==> src/rtl/cpu_trace_buffer_if.sv <==
// cpu_trace_buffer_if: commit bus and oldest-first read port of the trace buffer
interface cpu_trace_buffer_if #(
    parameter int ADDR_W = 16,
    parameter int DATA_W = 16
);
    localparam int ENTRY_W = ADDR_W + 8 + DATA_W;
    logic              commit_valid;
    logic [ADDR_W-1:0] commit_pc;
    logic [3:0]        commit_op;
    logic [3:0]        commit_rd;
    logic [DATA_W-1:0] commit_data;
    logic              rd_ready;
    logic              rd_valid;
    logic [ENTRY_W-1:0] rd_entry;
    modport master (
        output commit_valid, commit_pc, commit_op, commit_rd, commit_data, rd_ready,
        input  rd_valid, rd_entry
    );
    modport slave (
        input  commit_valid, commit_pc, commit_op, commit_rd, commit_data, rd_ready,
        output rd_valid, rd_entry
    );
endinterface

==> src/rtl/cpu_trace_buffer.sv <==
// cpu_trace_buffer: circular commit-trace capture with PC/opcode trigger and oldest-first drain
module cpu_trace_buffer #(
    parameter int DATA_W    = 16,
    parameter int ADDR_W    = 16,
    parameter int DEPTH     = 8,
    parameter int POST_TRIG = 2,
    localparam int PW       = $clog2(DEPTH),
    localparam int CW       = PW + 1,
    localparam int ENTRY_W  = ADDR_W + 8 + DATA_W
) (
    input  logic              CLK,
    input  logic              RESET,
    input  logic              arm_i,
    input  logic              trig_mode_i,
    input  logic [ADDR_W-1:0] trig_pc_i,
    input  logic [3:0]        trig_op_i,
    cpu_trace_buffer_if.slave bus,
    output logic [1:0]        state_o,
    output logic [CW-1:0]     count_o,
    output logic              triggered_o,
    output logic              overflow_o
);
    typedef enum logic [1:0] {IDLE, ARMED, POST, DONE} state_t;

    state_t              state_q, state_d;
    logic [CW-1:0]       count_q, count_d, post_q, post_d;
    logic [PW-1:0]       wptr_q, wptr_d, rptr;
    logic                trig_q, trig_d, ovf_q, ovf_d;
    logic                wr_en, hit, full, rd_valid;
    logic [ENTRY_W-1:0]  mem_q [DEPTH];

    always_ff @(posedge CLK or negedge RESET) begin
        if (!RESET) begin
            state_q <= IDLE;
            count_q <= '0;
            post_q  <= '0;
            wptr_q  <= '0;
            trig_q  <= 1'b0;
            ovf_q   <= 1'b0;
        end else begin
            state_q <= state_d;
            count_q <= count_d;
            post_q  <= post_d;
            wptr_q  <= wptr_d;
            trig_q  <= trig_d;
            ovf_q   <= ovf_d;
        end
    end

    // storage is deliberately left out of reset
    always_ff @(posedge CLK)
        if (wr_en) mem_q[wptr_q] <= {bus.commit_pc, bus.commit_op, bus.commit_rd, bus.commit_data};

    always_comb begin
        state_d = state_q;
        count_d = count_q;
        post_d  = post_q;
        wptr_d  = wptr_q;
        trig_d  = trig_q;
        ovf_d   = ovf_q;
        wr_en   = 1'b0;
        full    = count_q == CW'(DEPTH);
        hit     = trig_mode_i ? bus.commit_op == trig_op_i : bus.commit_pc == trig_pc_i;
        if (arm_i) begin
            state_d = ARMED;
            count_d = '0;
            wptr_d  = '0;
            trig_d  = 1'b0;
            ovf_d   = 1'b0;
        end else if ((state_q == ARMED || state_q == POST) && bus.commit_valid) begin
            wr_en   = 1'b1;
            wptr_d  = wptr_q + 1'b1;
            count_d = full ? count_q : count_q + 1'b1;
            ovf_d   = ovf_q | full;
            if (state_q == ARMED && hit) begin
                trig_d  = 1'b1;
                state_d = POST_TRIG == 0 ? DONE : POST;
                post_d  = CW'(POST_TRIG);
            end else if (state_q == POST) begin
                post_d  = post_q - 1'b1;
                state_d = post_q == CW'(1) ? DONE : POST;
            end
        end else if (rd_valid && bus.rd_ready) begin
            count_d = count_q - 1'b1;
        end
    end

    // a full buffer has its oldest entry at wptr, which the truncated subtraction yields
    always_comb begin
        rptr         = wptr_q - count_q[PW-1:0];
        rd_valid     = state_q == DONE && count_q != '0;
        bus.rd_valid = rd_valid;
        bus.rd_entry = rd_valid ? mem_q[rptr] : '0;
        state_o      = state_q;
        count_o      = count_q;
        triggered_o  = trig_q;
        overflow_o   = ovf_q;
    end
endmodule

==> src/flat_wrapper.sv <==
// flat-port wrapper written by rule: the top's interface ports become plain ports
module cpu_trace_buffer_flat 
#(
    parameter int DATA_W    = 16,
    parameter int ADDR_W    = 16,
    parameter int DEPTH     = 8,
    parameter int POST_TRIG = 2,
    localparam int PW       = $clog2(DEPTH),
    localparam int CW       = PW + 1,
    localparam int ENTRY_W  = ADDR_W + 8 + DATA_W
)
  (CLK, RESET, arm_i, trig_mode_i, trig_pc_i, trig_op_i, state_o, count_o, triggered_o, overflow_o, bus_commit_valid, bus_commit_pc, bus_commit_op, bus_commit_rd, bus_commit_data, bus_rd_ready, bus_rd_valid, bus_rd_entry);
  cpu_trace_buffer_if #(.ADDR_W(ADDR_W), .DATA_W(DATA_W)) bus_i ();
  input  logic CLK;
  input  logic RESET;
  input  logic arm_i;
  input  logic trig_mode_i;
  input  logic [ADDR_W-1:0] trig_pc_i;
  input  logic [3:0] trig_op_i;
  output logic [1:0] state_o;
  output logic [CW-1:0] count_o;
  output logic triggered_o;
  output logic overflow_o;
  input wire logic [$bits(bus_i.commit_valid)-1:0] bus_commit_valid;
  input wire logic [$bits(bus_i.commit_pc)-1:0] bus_commit_pc;
  input wire logic [$bits(bus_i.commit_op)-1:0] bus_commit_op;
  input wire logic [$bits(bus_i.commit_rd)-1:0] bus_commit_rd;
  input wire logic [$bits(bus_i.commit_data)-1:0] bus_commit_data;
  input wire logic [$bits(bus_i.rd_ready)-1:0] bus_rd_ready;
  output wire logic [$bits(bus_i.rd_valid)-1:0] bus_rd_valid;
  output wire logic [$bits(bus_i.rd_entry)-1:0] bus_rd_entry;
  assign bus_i.commit_valid = bus_commit_valid;
  assign bus_i.commit_pc = bus_commit_pc;
  assign bus_i.commit_op = bus_commit_op;
  assign bus_i.commit_rd = bus_commit_rd;
  assign bus_i.commit_data = bus_commit_data;
  assign bus_i.rd_ready = bus_rd_ready;
  assign bus_rd_valid = bus_i.rd_valid;
  assign bus_rd_entry = bus_i.rd_entry;
  cpu_trace_buffer #(.DATA_W(DATA_W), .ADDR_W(ADDR_W), .DEPTH(DEPTH), .POST_TRIG(POST_TRIG)) u_core (.CLK(CLK), .RESET(RESET), .arm_i(arm_i), .trig_mode_i(trig_mode_i), .trig_pc_i(trig_pc_i), .trig_op_i(trig_op_i), .bus(bus_i), .state_o(state_o), .count_o(count_o), .triggered_o(triggered_o), .overflow_o(overflow_o));
endmodule
==> config.mk <==
export PLATFORM = ihp-sg13g2
export DESIGN_NAME = cpu_trace_buffer_flat
export DESIGN_NICKNAME = d
export VERILOG_FILES = /design/src/rtl/cpu_trace_buffer_if.sv /design/src/rtl/cpu_trace_buffer.sv /design/src/flat_wrapper.sv
export SDC_FILE = /design/constraint.sdc
export NUM_CORES = 1
export LEC_CHECK = 0
export ABC_AREA = 1
export ABC_CLOCK_PERIOD_IN_PS = 1400
export BUFFER_PORTS_ARGS = -buffer_cell sg13g2_buf_2
export CAP_MARGIN = 25
export CORE_UTILIZATION = 60
export CTS_CLUSTER_SIZE = 8
export DETAILED_ROUTE_END_ITERATION = 10
export HOLD_SLACK_MARGIN = 0.03
export MAX_ROUTING_LAYER = Metal4
export PLACE_DENSITY_LB_ADDON = 0.1
export SLEW_MARGIN = 20
export SYNTH_ARGS = -nofsm -noshare
export SYNTH_HDL_FRONTEND = slang
export SYNTH_SLANG_ARGS = --single-unit
==> constraint.sdc <==
create_clock -name CLK -period 1.4 [get_ports CLK]
set_input_delay 0.07 -clock CLK [delete_from_list [all_inputs] [get_ports CLK]]
set_output_delay 0.07 -clock CLK [all_outputs]
set_load 0.02 [all_outputs]
==> out/results.tsv, run 1 <==
stage	metric	value	unit
synthesis	Yosys warnings	1	
timing	final worst slack	-0.363	ns
placed_design	DP Wirelength	45900	um
hold_path	WHS Path Cells	3	
synthesis	Post-Synthesis Cell Area	30700	um2
synthesis	Post-Synthesis Cells	1976	
synthesis	post-synthesis sequential area ratio	0.534	
global_routing	grt ovf	0	
timing	Slew Limit Fails	0	
timing	setup violators final	40	
clock_network	CTS Buffer Depth	3	
floorplan	die height	261	um
floorplan	# IOs	115	
synthesis	ys flop type	dfrbpq_1	
layout	area grow syn2layout	26.8	%
timing	final period utilization	1.26	
power_and_ir_drop	Leak	991	nW
clock_network	Clock transition at path regs	0.03	ns
setup_path	worst path required time	1.33	ns
timing	Hold Slack	0.0621	ns
placed_design	Port Buffers	114	
synthesis	most numerous cell in the Yosys netlist	o21ai_1	
detailed_routing	Routed WL	63200	um
placed_design	pre-CTS WS	-0.133	ns
detailed_routing	via count	14900	
synthesis	Post-synth top cells	o21ai_1, nand2_1, dfrbpq_1	
synthesis	largest family of logic cells by synthesized area	simple AND/OR/NAND/NOR gates	
layout	Filler cells	2130	
setup_path	CP arrival	1.69	ns
global_routing	initial antenna violation count	0	
hold_path	worst hold path class	in -> reg	
synthesis	largest cells by area after synthesis	dfrbpq_1, o21ai_1, nand2_1	
setup_path	slack of the worst reg-to-reg path	0.02	ns
placed_design	# placed instances	2542	
synthesis	complex-gate fraction of the synthesized area	0.149	
synthesis	post-synth top area share	0.534	
global_routing	pin count of the biggest net entering global routing	9	
timing	normalized max-slew margin	0.904	
clock_network	Root Driver	buf_8	
power_and_ir_drop	peak supply drop	23300	uV
clock_network	TritonCTS Buffers	51	
detailed_routing	Routed WL per cell	24.1	um
setup_path	CP Class	reg -> out	
synthesis	simple-gate share of the synthesized area	0.226	
floorplan	die area	68300	um2
timing	max frequency	567	MHz
detailed_routing	DR WL Metal4	2200	um
floorplan	Core Region	50300	um2
timing	Slew @ Worst Pin	0.240	ns
synthesis	xor and xnor area share after synthesis	0.00803	
synthesis	multiplexer share of the synthesized area	0	
hold_path	source of the worst hold timing path	bus_commit_data[13]	
run_status	outcome	finished with violations	
floorplan	Initial Util	0.611	
floorplan	die width	261	um
setup_path	worst r2r path cells	12	
layout	fin area	39000	um2
clock_network	clock latency on the worst-skew pair	0.32	ns
floorplan	Tapcells	0	
setup_path	startpoint types	register	
detailed_routing	Metal2 Wirelength	34400	um
layout	Non-Filler Instances	2629	
global_routing	first-pass GRT wire length	98400	um
clock_network	clock sink total	335	
timing	RSZ-0062 raised after global routing	true	
timing	max-fanout violation count	0	
setup_path	FF-to-FF Start	u_core.state_o[0]$_DFFE_PN0P_	
synthesis	synthesized flop and latch total	335	
global_routing	GRT Util Overall	0.163	
timing	Fin. Hold Viols	0	
placed_design	area post-placement	35100	um2
global_routing	vias in the first global route	14900	
synthesis	cell taking the most area after synthesis	dfrbpq_1	
detailed_routing	drt pass-1 iters	4	
timing	minimum clock period after layout	1.76	ns
layout	fraction of layout instances using a drive strength above 1	0.169	
setup_path	RR Endpoint	u_core.mem_q[1][8]$_DFFE_PP_	
run_status	failing checks	negative setup slack	
flow_run	Max-Cap Viols	0	
power_and_ir_drop	Power Dens Cells	915	nW/um2
synthesis	Distinct cells, synth	30	
placed_design	Placer Congestion	0.644	
detailed_routing	drt via density	5.66	
layout	number of diodes	0	
floorplan	row count	59	
layout	nets@finish	2690	
setup_path	crit end category	output port	
clock_network	H-tree Lvls	3	
detailed_routing	Metal3 wire len	26700	um
detailed_routing	Residual DRC	0	
timing	Final TNS setup	-11.25	ns
hold_path	Hold Path Sink	u_core.mem_q[7][13]$_DFFE_PP_	
detailed_routing	First DRT Iteration DRCs	910	
clock_network	CTS tree	done	
detailed_routing	antenna-violating nets left	0	
setup_path	crit path max fanout	6	
synthesis	syn avg cell area	15.6	um2
timing	clk_skew	0.00646	ns
worst max path at each step:
stage                             to  slack [ns]                          start  cells after the start
finish              bus_rd_entry[33]       -0.36   u_core.wptr_q[0]$_DFFE_PN0P_                     15
global route        bus_rd_entry[33]       -0.51   u_core.wptr_q[0]$_DFFE_PN0P_                     15
CTS                 bus_rd_entry[28]       -0.36   u_core.wptr_q[0]$_DFFE_PN0P_                     14
detailed placement  bus_rd_entry[28]       -0.13   u_core.wptr_q[1]$_DFFE_PN0P_                     14
global placement    bus_rd_entry[28]       -0.06   u_core.wptr_q[1]$_DFFE_PN0P_                     14
floorplan           bus_rd_entry[30]        0.03  u_core.count_o[0]$_DFFE_PN0P_                     12
cell type report:
cell class | count | area, um2 | share of cell area
inverters | 110 | 633 | 0.0163
repair buffers | 420 | 5210 | 0.134
clock inverters | 1 | 5.44 | 0.000140
clock buffers | 57 | 2390 | 0.0613
multi-input cells | 1386 | 12000 | 0.307
flip-flops and latches | 335 | 16400 | 0.421
tie cells | 320 | 2320 | 0.0596
metal layers:
metal | vias up | part of all wire | GRT usage
Metal5 | - | 0 | -
Metal4 | 0 | 0.035 | 0.000758
Metal3 | 405 | 0.42 | 0.186
Metal2 | 6761 | 0.54 | 0.297
Metal1 | 7711 | - | -
registers in the layout, indices dropped and copies added, names as in the netlist:
signal              cells
u_core.mem_q          320
u_core.count_o          4
u_core.post_q           4
u_core.wptr_q           3
u_core.state_o          2
u_core.overflow_o       1
u_core.triggered_o      1
where the power goes:
| group | internal [mW] | switching, mW | total [mW] |
|---|---|---|---|
| clock network | 5.42 | 2.82 | 8.24 |
| logic | 5.93 | 6.77 | 12.7 |
| registers | 14.3 | 0.358 | 14.7 |
placed cells by master, fill, tap and decap left out:
cell,Yosys,layout
a21o_1,3,3
a21oi_1,48,44
a21oi_2,1,5
a22oi_1,1,1
and2_2,0,1
buf_1,31,110
buf_16,0,53
buf_2,40,172
buf_4,42,54
buf_8,31,85
dfrbpq_1,335,331
dfrbpq_2,0,4
dlygate4sd3_1,0,3
inv_1,105,104
inv_2,3,3
inv_4,2,3
inv_8,0,1
nand2_1,409,397
nand2_2,3,15
nand2b_1,156,155
nand2b_2,10,11
nand3_1,134,134
nand4_1,3,3
nor2_1,138,106
nor2_2,2,34
nor2b_1,2,2
nor3_1,5,3
nor3_2,1,3
nor4_1,1,1
o21ai_1,449,449
or2_1,2,2
tiehi,1,320
xnor2_1,13,13
xor2_1,4,4
logic make-up after synthesis:
logic type / after synthesis
other: 1
DFF: 335
and+or+nand+nor: 867
buffers and inverters: 254
xor gates and xnor gates: 17
AOI/OAI and AO/OA: 502
critical path, stage by stage, from the launching register on:
cell and delay (ns):
dfrbpq_2 0.19, inv_4 0.03, nand2_2 0.05, a21oi_2 0.09
xnor2_1 0.13, buf_8 0.13, inv_8 0.04, buf_16 0.08
buf_2 0.08, buf_8 0.07, nand2b_1 0.03, nand3_1 0.08
nand3_1 0.05, nand2_1 0.07, nor2_2 0.13, buf_8 0.11
through the flow:
step,utilization,power [mW]
3_3_place_gp,0.698,25.3
5_1_grt,0.774,37.3
4_1_cts,0.760,34.9
3_5_place_dp,0.698,25.6
2_1_floorplan,-,22.5
6_report,0.774,35.6
what timing repair did:
action	CTS	global route
setup endpoints to repair	76	293
hold buffers	3	0
pin swaps	16	33
gates resized for setup	89	133
hold endpoints to repair	10	0
setup buffers	14	12
(Power assumes the default switching activity.)
==> run 2: changes to the inputs <==
--- a/config.mk
+++ b/config.mk
@@ -9,7 +9,9 @@
 export ABC_CLOCK_PERIOD_IN_PS = 1400
 export BUFFER_PORTS_ARGS = -buffer_cell sg13g2_buf_2
 export CAP_MARGIN = 25
-export CORE_UTILIZATION = 60
+export CELL_PAD_IN_SITES_DETAIL_PLACEMENT = 1
+export CELL_PAD_IN_SITES_GLOBAL_PLACEMENT = 2
+export CORE_UTILIZATION = 40
 export CTS_CLUSTER_SIZE = 8
 export DETAILED_ROUTE_END_ITERATION = 10
 export HOLD_SLACK_MARGIN = 0.03
==> run 2 against run 1 <==
Compared with the run above:
- the run still ends with negative setup slack unresolved
- sequential power hardly changed
- core utilization shrank 23 points
- setup slack got worse by 0.11 ns
- worst hold slack improved by 0.0029 ns
- routed wire length grew 12%
- first-iteration DRC count shrank 33%
- clock skew up 0.0025 ns
- combinational power is 22% higher
- global-route usage is 3.4 points lower
- clock-buffer cell count is the same
- largest power group is now combinational cells
==> out/results.tsv, run 2 (synthesis gave the netlist of run 1 again) <==
stage	metric	value	unit
timing	clk_skew	0.00896	ns
floorplan	Tapcells	0	
timing	Final TNS setup	-15.88	ns
placed_design	Placer Congestion	0.624	
power_and_ir_drop	Leak	2210	nW
detailed_routing	drt pass-1 iters	4	
timing	RSZ-0062 raised after global routing	true	
layout	most frequent cells in the layout	o21ai_1, nand2_1, dfrbpq_1	
detailed_routing	First DRT Iteration DRCs	607	
timing	max frequency	533	MHz
timing	final worst slack	-0.477	ns
clock_network	TritonCTS Buffers	51	
setup_path	CP most frequent cell	buf_8	
layout	multi-input logic area	12000	um2
setup_path	CP max stage delay	0.19	ns
floorplan	row count	72	
timing	max-fanout violation count	0	
detailed_routing	Routed WL	71000	um
detailed_routing	antenna-violating nets left	0	
placed_design	Port Buffers	114	
clock_network	CTS Buffer Depth	3	
global_routing	pin count of the biggest net entering global routing	9	
setup_path	CP Class	reg -> out	
run_status	failing checks	negative setup slack	
timing	setup violators final	40	
layout	Filler cells	5040	
setup_path	worst path required time	1.33	ns
global_routing	first-pass GRT wire length	109000	um
layout	area grow syn2layout	32.2	%
power_and_ir_drop	peak supply drop	23500	uV
setup_path	Largest delay share family, worst path	buffers and inverters	
layout	largest register by flop count	u_core.mem_q	
setup_path	crit end category	output port	
detailed_routing	Routed WL per cell	26.7	um
clock_network	H-tree Lvls	3	
layout	number of diodes	0	
layout	final core occ	0.540	
floorplan	Initial Util	0.408	
clock_network	CTS tree	done	
setup_path	startpoint types	register	
timing	Fin. Hold Viols	0	
timing	Slew Limit Fails	0	
global_routing	initial antenna violation count	0	
timing	minimum clock period after layout	1.88	ns
setup_path	CP arrival	1.81	ns
floorplan	die width	312	um
setup_path	slack of the worst reg-to-reg path	0.05	ns
clock_network	Root Driver	buf_8	
detailed_routing	drt via density	5.45	
global_routing	GRT Util Overall	0.129	
layout	Sequential Area	16400	um2
layout	max FFs per register	320	
floorplan	die area	97500	um2
clock_network	clock latency on the worst-skew pair	0.34	ns
layout	nets@finish	2723	
power_and_ir_drop	Power Dens Cells	950	nW/um2
floorplan	die height	312	um
timing	Slew @ Worst Pin	0.293	ns
floorplan	# IOs	115	
layout	fin area	40600	um2
global_routing	grt ovf	0	
detailed_routing	Residual DRC	0	
setup_path	CP max-delay cell	dfrbpq_2	
clock_network	Clock transition at path regs	0.03	ns
layout	fraction of layout instances using a drive strength above 1	0.174	
placed_design	area post-placement	35600	um2
power_and_ir_drop	Overall Power	38.6	mW
detailed_routing	via count	14500	
run_status	outcome	finished with violations	
global_routing	vias in the first global route	15900	
detailed_routing	Metal2 Wirelength	39000	um
layout	most common cell after layout, fill and taps aside	o21ai_1	
placed_design	pre-CTS WS	-0.628	ns
detailed_routing	Metal3 wire len	31500	um
timing	normalized max-slew margin	0.883	
timing	final period utilization	1.34	
clock_network	clock sink total	335	
placed_design	DP Wirelength	53900	um
hold_path	worst hold path class	in -> reg	
detailed_routing	DR WL Metal4	547	um
setup_path	CP Buf/Inv Count	8	
floorplan	Core Region	75200	um2
setup_path	crit path max fanout	8	
setup_path	crit-path cells	inv_4, nand2_2, a21oi_2, xnor2_1, buf_2, buf_8, buf_1, buf_8, buf_16, buf_2, o21ai_1, o21ai_1, nor2_1, nor2_2, buf_8	
flow_run	Max-Cap Viols	0	
-- run 2: final timing paths --
kind / start / to / depth (start not counted)
worst max-delay path: u_core.wptr_q[1]$_DFFE_PN0P_ / bus_rd_entry[4] / 15
worst max register to register: u_core.state_o[0]$_DFFE_PN0P_ / u_core.mem_q[1][38]$_DFFE_PP_ / 13
min in group asynchronous: RESET / u_core.count_o[3]$_DFFE_PN0P_ / 2
worst min-delay path: bus_commit_data[3] / u_core.mem_q[2][3]$_DFFE_PP_ / 3
worst min register to register: u_core.mem_q[3][17]$_DFFE_PP_ / u_core.mem_q[3][17]$_DFFE_PP_ / 2
max in group asynchronous: RESET / u_core.post_q[2]$_DFFE_PN0P_ / 3
-- run 2: where the power goes --
group | internal [mW] | switching, mW
combinational | 8.08 | 7.46
clock | 5.43 | 2.93
sequential | 14.3 | 0.359
total | 27.8 | 10.7
-- run 2: final cells by class --
class | count | area share
multi-input cells | 1386 | 0.296
clock buffers | 57 | 0.0588
repair buffers | 453 | 0.169
clock inverters | 1 | 0.000134
inverters | 110 | 0.0155
tie cells | 320 | 0.0572
flip-flops and latches | 335 | 0.404
-- run 2: stage by stage --
step | hold WS (ns) | instances
6_report | 0.0650 | 2662
3_3_place_gp | 0.273 | 2555
3_5_place_dp | 0.272 | 2558
2_1_floorplan | 0.167 | 2295
5_1_grt | 0.0473 | 2662
4_1_cts | 0.0340 | 2630
-- run 2: repair_timing --
action | 4_1_cts | 5_1_grt
hold buffers | 2 | 0
resized for setup | 76 | 203
setup endpoints to repair | 55 | 220
gates cloned | 0 | 0
hold endpoints to repair | 10 | 0
pin swaps | 32 | 97
setup buffers | 12 | 36
-- run 2: metal layers --
metal,part of all wire,global-route usage,vias to the layer above
Metal1,-,-,7782
Metal3,0.44,0.155,100
Metal5,0,-,-
Metal4,0.0077,0,0
Metal2,0.55,0.225,6623
-- run 2: worst reg2reg max path, delay by kind of cell, from the launching register on --
kind	cells	stage delay [ns]
simple gates	7	0.57
buf+inv	5	0.41
compound gates	1	0.05
flops	1	0.19
